===== src/rtl/mouse_cursor_tracker.sv =====
// mouse_cursor_tracker
// Decodes 3-byte PS/2 stream packets into a clamped cursor cell position and
// button levels for the drawing circuit. Motion accumulates in a fine
// (sub-cell) position so FRAC_BITS sets the mouse sensitivity.
module mouse_cursor_tracker #(
    parameter int SCREEN_WIDTH   = 640,
    parameter int SCREEN_HEIGHT  = 480,
    parameter int CELL_DIMENSION = 5,
    parameter int UPPER_BITS     = $clog2(((SCREEN_WIDTH / CELL_DIMENSION) > (SCREEN_HEIGHT / CELL_DIMENSION))
                                          ? (SCREEN_WIDTH / CELL_DIMENSION) : (SCREEN_HEIGHT / CELL_DIMENSION)),
    parameter int FRAC_BITS      = 2,
    parameter int TIMEOUT_CYCLES = 2_000_000
) (
    input  logic                  iClk,
    input  logic                  iResetn,
    input  logic [7:0]            iData,
    input  logic                  iDataValid,
    input  logic                  iStreaming,
    output logic [UPPER_BITS-1:0] oX_cell,
    output logic [UPPER_BITS-1:0] oY_cell,
    output logic                  oLeftbtn,
    output logic                  oRightbtn,
    output logic                  oPacketValid,
    output logic                  oSyncError
);

    localparam int CELLS_X = SCREEN_WIDTH / CELL_DIMENSION;
    localparam int CELLS_Y = SCREEN_HEIGHT / CELL_DIMENSION;
    localparam int FINE_W  = UPPER_BITS + FRAC_BITS;
    localparam int SUM_W   = FINE_W + 2;
    localparam int CNT_W   = $clog2(TIMEOUT_CYCLES + 1);
    localparam int X_MAX   = (CELLS_X << FRAC_BITS) - 1;
    localparam int Y_MAX   = (CELLS_Y << FRAC_BITS) - 1;

    localparam logic signed [SUM_W-1:0] X_MAX_S = SUM_W'(X_MAX);
    localparam logic signed [SUM_W-1:0] Y_MAX_S = SUM_W'(Y_MAX);
    localparam logic [FINE_W-1:0]       X_RST   = FINE_W'((CELLS_X / 2) << FRAC_BITS);
    localparam logic [FINE_W-1:0]       Y_RST   = FINE_W'((CELLS_Y / 2) << FRAC_BITS);
    localparam logic [CNT_W-1:0]        CNT_END = CNT_W'(TIMEOUT_CYCLES - 1);

    typedef enum logic [1:0] {WAIT_B0, WAIT_B1, WAIT_B2, UPDATE} state_t;

    state_t            state_reg;
    logic [CNT_W-1:0]  cnt_reg;
    // Only the b0 fields that matter are kept
    logic              left_b0_reg, right_b0_reg;
    logic              xsign_reg, ysign_reg, xovf_reg, yovf_reg;
    logic [7:0]        dx_lo_reg, dy_lo_reg;
    // Fine position and the button levels of the last good packet
    logic [FINE_W-1:0] xf_reg, yf_reg;
    logic              left_reg, right_reg;
    logic              upd_reg;

    logic signed [SUM_W-1:0] dx_ext, dy_ext, x_sum, y_sum;
    logic [FINE_W-1:0]       x_next, y_next;

    // New fine position from the latched packet, clamped to the screen
    always_comb begin
        dx_ext = xovf_reg ? '0 : {{(SUM_W-8){xsign_reg}}, dx_lo_reg};
        dy_ext = yovf_reg ? '0 : {{(SUM_W-8){ysign_reg}}, dy_lo_reg};
        // PS/2 +Y points up while screen +Y points down
        x_sum  = $signed({2'b00, xf_reg}) + dx_ext;
        y_sum  = $signed({2'b00, yf_reg}) - dy_ext;
        x_next = x_sum[FINE_W-1:0];
        y_next = y_sum[FINE_W-1:0];
        if (x_sum[SUM_W-1]) begin
            x_next = '0;
        end else if (x_sum > X_MAX_S) begin
            x_next = FINE_W'(X_MAX);
        end
        if (y_sum[SUM_W-1]) begin
            y_next = '0;
        end else if (y_sum > Y_MAX_S) begin
            y_next = FINE_W'(Y_MAX);
        end
    end

    // Packet FSM, timeout counter, position registers and registered outputs
    always_ff @(posedge iClk) begin
        if (!iResetn) begin
            state_reg    <= WAIT_B0;
            cnt_reg      <= '0;
            left_b0_reg  <= 1'b0;
            right_b0_reg <= 1'b0;
            xsign_reg    <= 1'b0;
            ysign_reg    <= 1'b0;
            xovf_reg     <= 1'b0;
            yovf_reg     <= 1'b0;
            dx_lo_reg    <= '0;
            dy_lo_reg    <= '0;
            xf_reg       <= X_RST;
            yf_reg       <= Y_RST;
            left_reg     <= 1'b0;
            right_reg    <= 1'b0;
            upd_reg      <= 1'b0;
            oX_cell      <= UPPER_BITS'(CELLS_X / 2);
            oY_cell      <= UPPER_BITS'(CELLS_Y / 2);
            oLeftbtn     <= 1'b0;
            oRightbtn    <= 1'b0;
            oPacketValid <= 1'b0;
            oSyncError   <= 1'b0;
        end else begin
            // Output stage trails the UPDATE state by one cycle
            oX_cell      <= xf_reg[FINE_W-1:FRAC_BITS];
            oY_cell      <= yf_reg[FINE_W-1:FRAC_BITS];
            oLeftbtn     <= left_reg;
            oRightbtn    <= right_reg;
            oPacketValid <= upd_reg;
            upd_reg      <= 1'b0;
            oSyncError   <= 1'b0;

            if (!iStreaming) begin
                state_reg <= WAIT_B0;
                cnt_reg   <= '0;
            end else begin
                case (state_reg)
                    WAIT_B0: begin
                        cnt_reg <= '0;
                        if (iDataValid) begin
                            if (iData[3]) begin
                                left_b0_reg  <= iData[0];
                                right_b0_reg <= iData[1];
                                xsign_reg    <= iData[4];
                                ysign_reg    <= iData[5];
                                xovf_reg     <= iData[6];
                                yovf_reg     <= iData[7];
                                state_reg    <= WAIT_B1;
                            end else begin
                                oSyncError <= 1'b1;
                            end
                        end
                    end
                    WAIT_B1: begin
                        if (iDataValid) begin
                            dx_lo_reg <= iData;
                            cnt_reg   <= '0;
                            state_reg <= WAIT_B2;
                        end else if (cnt_reg == CNT_END) begin
                            cnt_reg   <= '0;
                            state_reg <= WAIT_B0;
                        end else begin
                            cnt_reg <= cnt_reg + 1'b1;
                        end
                    end
                    WAIT_B2: begin
                        if (iDataValid) begin
                            dy_lo_reg <= iData;
                            cnt_reg   <= '0;
                            state_reg <= UPDATE;
                        end else if (cnt_reg == CNT_END) begin
                            cnt_reg   <= '0;
                            state_reg <= WAIT_B0;
                        end else begin
                            cnt_reg <= cnt_reg + 1'b1;
                        end
                    end
                    UPDATE: begin
                        xf_reg    <= x_next;
                        yf_reg    <= y_next;
                        left_reg  <= left_b0_reg;
                        right_reg <= right_b0_reg;
                        upd_reg   <= 1'b1;
                        cnt_reg   <= '0;
                        state_reg <= WAIT_B0;
                    end
                    default: begin
                        cnt_reg   <= '0;
                        state_reg <= WAIT_B0;
                    end
                endcase
            end
        end
    end

endmodule

===== config.mk =====
export PLATFORM = asap7
export DESIGN_NAME = mouse_cursor_tracker
export DESIGN_NICKNAME = d
export VERILOG_FILES = /design/src/rtl/mouse_cursor_tracker.sv
export SDC_FILE = /design/constraint.sdc
export NUM_CORES = 1
export LEC_CHECK = 0
export BUFFER_PORTS_ARGS = -buffer_cell BUFx2_ASAP7_75t_R
export CAP_MARGIN = 20
export CORE_MARGIN = 1
export CORE_UTILIZATION = 32
export CORNER = BC
export CTS_CLUSTER_SIZE = 12
export DETAILED_ROUTE_END_ITERATION = 10
export GPL_TIMING_DRIVEN = 1
export HOLD_SLACK_MARGIN = 8.0
export SETUP_SLACK_MARGIN = 5.0
export SYNTH_ARGS = -nofsm -noshare
export SYNTH_HDL_FRONTEND = slang
export SYNTH_SLANG_ARGS = --single-unit

===== constraint.sdc =====
# times in ps, capacitances in fF
create_clock -name iClk -period 700 [get_ports iClk]
set_input_delay 140 -clock iClk [delete_from_list [all_inputs] [get_ports iClk]]
set_output_delay 140 -clock iClk [all_outputs]
set_load 1 [all_outputs]

# Yosys cells after proc, flatten, opt, wreduce, memory -nomap -nowiden

Cells that the tools add are included.

Bits of input ports: 12
Output and inout port bits: 18
Logic and storage cells: 59
Register bits after elaboration: 84

Order comparisons: 2
Add/subtract/negate cells: 3
Reductions and logical operators: 10
Equal/unequal tests: 6
Mux-type cells: 17

Operators with widths:

| cell                                                  | number |
|---|---|
| two-way mux 21 bit                                    | 2 |
| case mux 21 bit (2 select lines)                      | 1 |
| two-way mux 9 bit                                     | 4 |
| > comparator 11 x 10 -> 1 bit (second input constant) | 2 |
| two-way mux 11 bit                                    | 2 |
| adder 21 x 1 -> 21 bit (second input constant)        | 1 |
| equality test 21 bit (second input constant)          | 1 |
| adder 10 x 11 -> 11 bit                               | 1 |
| subtractor 10 x 11 -> 11 bit                          | 1 |
| two-way mux 2 bit                                     | 5 |
| case mux 2 bit (4 select lines)                       | 1 |
| AND reduction 4 bit                                   | 2 |
| AND reduction 2 bit                                   | 3 |
| AND reduction 3 bit                                   | 2 |
| equality test 2 bit (second input constant)           | 2 |
| != test 2 bit (second input constant)                 | 2 |
| OR reduction 2 bit                                    | 2 |
| equality test 2 x 1 -> 1 bit (second input constant)  | 1 |
| logical NOT 2 bit                                     | 1 |
| two-way mux 1 bit                                     | 2 |

# Longest topological paths before layout

Gate-level depths: netlist of run 1.

Depth after elaboration: 5
Depth in mapped cells: 12
Gate-level depth less buffers: 11

# Worst setup path after synthesis of run 1

No wires, ideal clock.

Path type: register to register
From: reg yovf_reg
To: reg yf_reg[6]
Arrival: 310.6 ps
Stages on the path, launching flop included: 13
Required time: 685.0 ps
Clock period less this slack: 325.5 ps
Buffers on the path: 3
Slack: 374.5 ps
Library setup time: 15.0 ps
Cells stage by stage: DFFHQNx1 > BUFx2 > BUFx2 > AND3x1 > FAx1 > OAI21x1 > AO32x1 > AO221x1 > BUFx2 > AO32x1 > AO21x1 > OA21x2 > OAI21x1

Word-level cells in the longest chain between the ends: 5

Ends and longest elaborated chain:

| what                             | line | text |
|---|---|---|
| start, declared                  | 47   | `logic xsign_reg, ysign_reg, xovf_reg, yovf_reg;` |
| start signal, assigned           | 126  | `yovf_reg <= iData[7];` |
| two-way mux 11 bit (*)           | 60   | `dy_ext = yovf_reg ? '0 : {{(SUM_W-8){ysign_reg}}, dy_lo_reg};` |
| subtractor 10 x 11 -> 11 bit (*) | 63   | `y_sum = $signed({2'b00, yf_reg}) - dy_ext;` |
| > comparator 11 x 10 -> 1 bit    | 73   | `end else if (y_sum > Y_MAX_S) begin` |
| two-way mux 9 bit                | 73   |  |
| two-way mux 9 bit (*)            | 71   | `if (y_sum[SUM_W-1]) begin` |
| end signal, assigned             | 159  | `yf_reg <= y_next;` |
| end, declared                    | 50   | `logic [FINE_W-1:0] xf_reg, yf_reg;` |

Mark *: on every way between the ends. The rest lies on a longest branch, timed or not.
A chain may end at the register's enable or synchronous reset.

# Worst setup path in the final report of run 1

From: reg yovf_reg
To: reg yf_reg[1]

Same word-level chain as after synthesis.

==> qor.csv, run 1 <==
metric,value,unit
path_cells,INVx1 -> NOR2x1 -> FAx1 -> OAI21x1 -> AO32x1 -> AO221x1 -> AO32x1 -> AO21x1 -> OA21x2 -> OAI22x1,
multi_input_area,38.55,sq um
worst-path-buf-inv,1,
num_io_pins,30,
ir_drop,1.073,mV
grt_use_m2,13.15,%
final_nets,563,
first_pass_iters,4,
clk_pin_slew,22,ps
fill_cells,1020,
htree_levels,3,
finalSetupTns,0,ps
synth_area,67.81,sq um
relSlewSlack,58.55,%
clock_latency,50,ps
critPathLaunch,yovf_reg,
maxCapViolations,0,
worstMarginPinSlew,132.6,ps
cp-start-kind,flop,
yosys-top-cells-area,"DFFHQNx1 (36%), NAND2x1 (7.1%), OA211x2 (6.4%), AO21x1 (5.0%), INVx1 (3.8%)",
gp_congestion,0.5563,
via_count,4670,
area_growth,7.912,%
ant_nets,0,
finClkSkew,3.734,ps
synth_compound_area_share,23.84,%
synth_cell_types,35,
cts_setup_buffers,0,
grt_max_degree,50,
yosys_warnings,1,
postSynth.asyncResetShare,0,%
worst_slack,290.8,ps
worstPathRequired,737,ps
drive_gt1_share,32.73,%
die_x,16.56,um
syn_nets,553,
grt_pass1_wl,2.070,mm
portBuffers,29,
cts_resized,0,
synth_fa_ha_area_share,1.871,%
m4_length,85,um
leakage,0.04829,uW
cpMostUsedCell,AO32x1,
drv_slew,0,
critPathMaxStageDelay,82,ps
start_util,32.62,%
largest_reg_flops,21,
cts.sinks,84,
drc_errors,0,
synth_xor_area_share,5.440,%
m3_usage,11.09,%
synth_seq_cells,84,
cp_top_family,compound AO/OA/AOI/OAI gates,
cts_root_buf,BUFx4,
finalSetupViolCount,0,
end_kind,flop,
period_needed,409.2,ps
critPathSlowestCell,DFFHQNx1,
routed_via_density,7.086,
dr_wl_m3,616,um
pre_cts_slack,299.0,ps
num_antenna_cells,0,
dominantRegCellSynth,DFFHQNx1,
synth_comb_area_leader,simple AND/OR/NAND/NOR gates,
die-area,274.1,sq um
rsz0062_at_grt,false,
fmax,2444,MHz
hold_buffers,0,
die_y,16.56,um
finalHoldViolCount,0,
netlist.area_leader.share,36.12,%
worstSetupPathType,flop to flop,
cts_buffer_depth,2,
routed_wl,1.272,mm
seq_area_frac_synth,36.12,%
synth.avg_cell_area,0.1260,sq um
syn_inst,538,
grt_usage,5.695,%
p_per_area,4584,nW/um^2
drt-m2-wl,538,um
grt_pass1_vias,4380,
arrival,446,ps
tritoncts,built,
post-dp-hpwl,926.9,um
grtUsagem4,1.787,%
yosys.area.top_type,DFFHQNx1,
cp_max_fo,21,
fin_crit_sh,58.46,%
synth_commonest_cells,"DFFHQNx1 (84), INVx1 (59), NAND2x1 (55)",
hold_class,flop to flop,
core,207.9,sq um
rows,53,
routedWlPerCell,1.930,um
grt.busiest_layer,M2,
synth_most_common_cell,DFFHQNx1,
yosys.area_share.simple,25.69,%
hold_start,upd_reg,
dr.first_iter.drc_count,113,
grt.overflow.total,0,
regArea,24.49,sq um
crit-reg2reg-launch,yovf_reg,
outcome,"finished, final reports clean",
cts_buffers,9,
final cells by class:
class / instances / share of cell area (%)
sequential: 84 / 33.47
clock inverter: 4 / 1.156
multi-input combinational: 365 / 52.68
tap: 106 / 4.224
inverter: 59 / 3.527
clock buffer: 12 / 2.052
timing repair buffer: 29 / 2.889
kinds of logic (layout without fill, tap and decap cells):
group / after synthesis / count (layout)
AO/OA/AOI/OAI: 145 / 145
XOR/XNOR: 23 / 23
adder cells (fa/ha/maj): 8 / 8
buffers and inverters: 89 / 104
flip-flops: 84 / 84
AND/OR/NAND/NOR: 189 / 189
metal layers:
metal	vias up	share of wire [%]
M1	1869	-
M2	2543	42
M3	225	48
M4	33	6.7
M5	0	2.4
M6	0	0
M7	-	0
worst register-to-register path, stage by stage (launching register included):
cell	delay (ps)
DFFHQNx1	82
INVx1	65
NOR2x1	25
FAx1	46
OAI21x1	16
AO32x1	27
AO221x1	37
AO32x1	36
AO21x1	28
OA21x2	27
OAI22x1	11
cells in the final DEF (no fill, tap or decap), drive strengths merged, types with 9 or more instances in the layout:
master / count
DFFHQN: 84
INV: 61
NAND2: 55
BUF: 41
AO21: 39
OA211: 37
AND2: 28
AND3: 27
OR3: 23
OA21: 22
NOR2: 20
XNOR2: 16
OAI21: 13
OR2: 13
AO32: 9
worst paths after layout:
path                  endpoint  slack (ps)  cells past startpoint
setup / recovery     yf_reg[1]         291                     10
setup reg to reg     yf_reg[1]         291                     10
hold reg to reg   oPacketValid          31                      1
hold / removal    oPacketValid          31                      1
through the flow:
| stage | std cells | hold WS, ps | util, % | instance area (sq um) | power, uW |
|---|---|---|---|---|---|
| 2_1_floorplan | 538 | 32.84 | - | 67.81 | 210.6 |
| 3_3_place_gp | 643 | 33.79 | 34.07 | 70.83 | 213.9 |
| 3_5_place_dp | 643 | 33.80 | 34.07 | 70.83 | 214.2 |
| 4_1_cts | 659 | 31.22 | 35.20 | 73.18 | 337.7 |
| 5_1_grt | 659 | 32.89 | 35.20 | 73.18 | 344.6 |
| 6_report | 659 | 30.93 | 35.20 | 73.18 | 335.4 |
report_power, final:
group	switching (uW)	total, uW	internal (uW)
clock	70.1	129	58.5
sequential	2.99	185	182
combinational	11.9	21.7	9.71
Note: power is estimated with default switching activity, not from simulation.
==> run 2: changes to the inputs <==
Clock period 700 ps to 360 ps, I/O delays scaled along.
==> run 2 against run 1 <==
  * Core utilization rose by 0.28 points
  * Via count rose by 1.7%
  * First-iteration DRC count rose by 65%
  * Sequential share of layout area fell by 0.26 points
  * Sequential power rose by 94%
  * Worst setup slack got worse by 250 ps
  * Total power rose by 110%
  * Clock power rose by 130%
  * Highest routed layer unchanged
==> qor.csv, run 2 (same netlist as run 1, synthesis figures left out) <==
metric,value,unit
worstMarginPinSlew,107.3,ps
finalSetupViolCount,0,
m4_length,84,um
die_x,16.56,um
worstRegToRegCells,10,
cp_num_cells,10,
p_clk_share,41.9,%
fin_cells,665,
clock_latency,49,ps
grt_pass1_vias,4444,
die_y,16.56,um
swShare,23.11,%
routedWlPerCell,1.949,um
grtUsagem4,1.533,%
most-common-layout-cells,"DFFHQNx1 (84), INVx1 (59), NAND2x1 (55), AO21x1 (39), OA211x2 (37)",
drc_errors,0,
rows,53,
tritoncts,built,
cts_resized,0,
final_nets,569,
m3_usage,11.87,%
dp_cells,649,
via_count,4749,
ant_nets,0,
cts_buffer_depth,2,
dr.first_iter.drc_count,186,
cp-start-kind,flop,
cts_setup_buffers,0,
rrSetupSlack,38,ps
critPathLaunch,yovf_reg,
intPower,535.2,uW
seq_power_share,51.5,%
finClkSkew,3.680,ps
routed_via_density,7.141,
power.switching,160.9,uW
fin_crit_sh,89.49,%
finalHoldViolCount,0,
portBuffers,29,
worstSetupPathType,flop to flop,
critPathSlowestCell,DFFHQNx1,
arrival,359,ps
drt-m2-wl,521,um
grt_usage,5.775,%
hold_class,flop to flop,
core,207.9,sq um
fill_cells,962,
area_growth,8.772,%
relSlewSlack,66.47,%
dr_wl_m3,656,um
outcome,"finished, final reports clean",
num_antenna_cells,0,
combPwrFrac,6.6,%
die-area,274.1,sq um
leakage,0.04943,uW
cts_buffers,9,
largest_reg_flops,21,
path_cells,INVx1 -> NOR2x1 -> FAx1 -> OAI21x1 -> AO32x1 -> AO221x1 -> AO32x1 -> AO21x1 -> OA211x2 -> OAI22x1,
cp_top_family,compound AO/OA/AOI/OAI gates,
cp_max_fo,10,
gp_congestion,0.5886,
htree_levels,3,
cts.sinks,84,
drive_gt1_share,33.45,%
maxCapViolations,0,
clk_pin_slew,21,ps
grt_pass1_wl,2.094,mm
p_per_area,9438,nW/um^2
worstPathRequired,397,ps
r2r_end,yf_reg[4],
layout_commonest_cell,DFFHQNx1,
routed_wl,1.296,mm
fmax,3104,MHz
period_needed,322.2,ps
finalSetupTns,0,ps
post-dp-hpwl,957.2,um
num_io_pins,30,
multi_input_area,38.55,sq um
drv_slew,0,
ir_drop,2.616,mV
hold_buffers,0,
grt_max_degree,30,
grt.busiest_layer,M2,
crit-reg2reg-launch,yovf_reg,
grt.overflow.total,0,
start_util,32.62,%
endpoint,yf_reg[4],
first_pass_iters,4,
cts_root_buf,BUFx4,
worst-path-buf-inv,1,
critPathMaxStageDelay,59,ps
end_kind,flop,
grt_use_m2,12.62,%
cpMostUsedCell,AO32x1,
rsz0062_at_grt,false,
regArea,24.49,sq um
run 2: cell count changes in the layout (fill, tap and decap cells not counted), sizes merged:
cell,change
BUF,+7
CKINVDC,-2
INV,+1
run 2: routing by layer:
layer / share of wire (%) / up-vias
M1: - / 1881
M2: 40 / 2644
M3: 51 / 195
M4: 6.5 / 29
M5: 2.6 / 0
M6: 0 / 0
M7: 0 / -
run 2: worst min-delay path by stage:
stage | slack (ps) | startpoint | end | depth (start not counted)
2_1_floorplan | 33 | upd_reg | oPacketValid | 1
3_3_place_gp | 34 | upd_reg | oPacketValid | 1
3_5_place_dp | 34 | upd_reg | oPacketValid | 1
4_1_cts | 34 | upd_reg | oPacketValid | 1
5_1_grt | 35 | iStreaming | state_reg[1] | 2
6_report | 34 | upd_reg | oPacketValid | 1
run 2: metrics by stage:
step	setup WS (ps)	area [sq um]	total power, uW	util, %	hold slack (ps)
2_1_floorplan	34.47	67.81	409.4	-	32.84
3_3_place_gp	45.60	71.41	418.2	34.36	33.56
3_5_place_dp	43.02	71.41	418.5	34.36	33.77
4_1_cts	40.62	73.76	699.9	35.48	34.14
5_1_grt	27.91	73.76	713.2	35.48	34.93
6_report	37.84	73.76	696.1	35.48	33.79
run 2: power groups by stage:
stage | registers (uW) | clock network (uW) | logic (uW)
floorplan | 371 | 0 | 38.2
global placement | 373 | 0 | 45.5
detailed placement | 373 | 0 | 45.8
CTS | 359 | 295 | 46.0
global route | 359 | 307 | 48.0
finish | 358 | 292 | 45.8
run 2: layout make-up:
type / count / area share (%)
inverters: 59 / 3.499
flip-flops and latches: 84 / 33.21
clock buffers: 13 / 2.846
clock inverters: 3 / 0.3360
repair buffers: 35 / 3.657
multi-input cells: 365 / 52.26
well taps: 106 / 4.191
==> run 3: changes to the inputs <==
Settings changed: CORE_UTILIZATION 32 to 40.
==> run 3 against run 2 <==
  * Global-route usage up 1.1 points
  * Register-to-register slack worse by 6 ps
  * Flip-flop and latch count unchanged
  * Critical path depth unchanged
  * Wire length down 2.5%
  * Critical endpoint is now yf_reg[5]
  * Largest cell class unchanged
  * Largest power group unchanged
==> qor.csv, run 3 (same netlist as run 1, synthesis figures left out) <==
metric,value,unit
finalSetupTns,0,ps
post-dp-hpwl,940.1,um
fmax,3052,MHz
layout_commonest_cell,DFFHQNx1,
critPathLaunch,yovf_reg,
grt.busiest_layer,M2,
tritoncts,built,
drive_gt1_share,33.69,%
seq_power_share,55.0,%
leakage,0.04922,uW
htree_levels,3,
hold_ws,33.36,ps
clock_latency,49,ps
grt_max_degree,34,
area_growth,7.869,%
arrival,364,ps
cts.sinks,84,
power.switching,162.7,uW
p_clk_share,38.0,%
r2r_end,yf_reg[5],
clk_pin_slew,20,ps
dp_cells,640,
finClkSkew,3.351,ps
cts_resized,0,
worstMarginPinSlew,107.1,ps
period_needed,327.7,ps
die_x,15.02,um
worstPathRequired,396,ps
critPathMaxStageDelay,59,ps
first_pass_iters,3,
routed_via_density,7.053,
dr.first_iter.drc_count,108,
routedWlPerCell,1.930,um
grt.overflow.total,0,
worstRegToRegCells,10,
num_antenna_cells,0,
cts_buffers,9,
min_to,oPacketValid,
most-common-layout-cells,"DFFHQNx1 (84), INVx1 (59), NAND2x1 (55), AO21x1 (39), OA211x2 (37)",
cts_setup_buffers,0,
path_cells,INVx1 -> NOR2x1 -> FAx1 -> OAI21x1 -> AO32x1 -> AO221x1 -> AO32x1 -> AO21x1 -> OA211x2 -> OAI22x1,
hold_buffers,0,
outcome,"finished, final reports clean",
grt_use_m2,15.94,%
cp_max_fo,10,
grt_pass1_wl,2.033,mm
grt_pass1_vias,4362,
cpMostUsedCell,AO32x1,
portBuffers,29,
pre_cts_slack,39.62,ps
rrSetupSlack,32,ps
grt_usage,6.901,%
rsz0062_at_grt,false,
hold_class,flop to flop,
finalSetupViolCount,0,
combPwrFrac,7.0,%
ant_nets,0,
maxCapViolations,0,
swShare,24.95,%
hold_start,upd_reg,
m3_usage,13.63,%
die-area,225.6,sq um
worst_slack,32.30,ps
worstSetupPathType,flop to flop,
crit-reg2reg-launch,yovf_reg,
fin_crit_sh,91.03,%
ir_drop,2.549,mV
rows,47,
num_io_pins,30,
fin_cells,655,
intPower,489.2,uW
critPathSlowestCell,DFFHQNx1,
drv_slew,0,
core,164.5,sq um
fin_util,44.48,%
end_kind,flop,
start_util,41.23,%
cts_buffer_depth,2,
die_y,15.02,um
holdPathStages,1,
finalHoldViolCount,0,
final_nets,572,
grtUsagem4,1.949,%
cp-start-kind,flop,
gp_congestion,0.5500,
cts_root_buf,BUFx4,
drc_errors,0,
p_per_area,8913,nW/um^2
largest_reg_flops,21,
routed_wl,1.264,mm
via_count,4620,
relSlewSlack,66.55,%
## run 3: cell type report
type	count	area [sq um]
repair buffers	38	2.901
flip-flops and latches	84	24.49
multi-input cells	365	38.55
inverters	59	2.581
well taps	94	2.741
clock buffers	12	1.545
clock inverters	3	0.3353
fillers	872	91.31
## run 3: worst max path at each step
stage | endpoint | slack, ps | cells past startpoint
after floorplan | yf_reg[6] | 34 | 12
after detailed placement | yf_reg[6] | 40 | 10
final | yf_reg[5] | 32 | 10
after global placement | yf_reg[6] | 45 | 10
after CTS | yf_reg[5] | 35 | 10
after global routing | yf_reg[5] | 23 | 10
## run 3: critical path, delay by kind of cell, from the launching register on
kind,cells,cell delay (ps)
adder cells (fa/ha/maj),1,44
AO/OA/AOI/OAI,7,175
buffers and inverters,1,19
AND/OR/NAND/NOR,1,15
flip-flops,1,59
## run 3: metrics by stage
stage / area (sq um) / power [uW]
2_1_floorplan: 67.81 / 409.4
3_3_place_gp: 71.27 / 418.1
3_5_place_dp: 71.27 / 418.4
4_1_cts: 73.15 / 655.8
5_1_grt: 73.15 / 666.7
6_report: 73.15 / 651.9
## run 3: power by group through the flow
stage	Combinational (uW)	Sequential (uW)	Clock, uW
after floorplan	38.2	371	0
after global placement	45.2	373	0
after detailed placement	45.5	373	0
after CTS	45.7	359	252
after global routing	47.8	359	260
final	45.7	359	248
## run 3: per-layer routing
| layer | part of all wire [%] | wire length [um] |
|---|---|---|
| M2 | 42 | 534 |
| M3 | 48 | 611 |
| M4 | 6.4 | 81 |
| M5 | 2.9 | 37 |
| M6 | 0 | 0 |
| M7 | 0 | 0 |
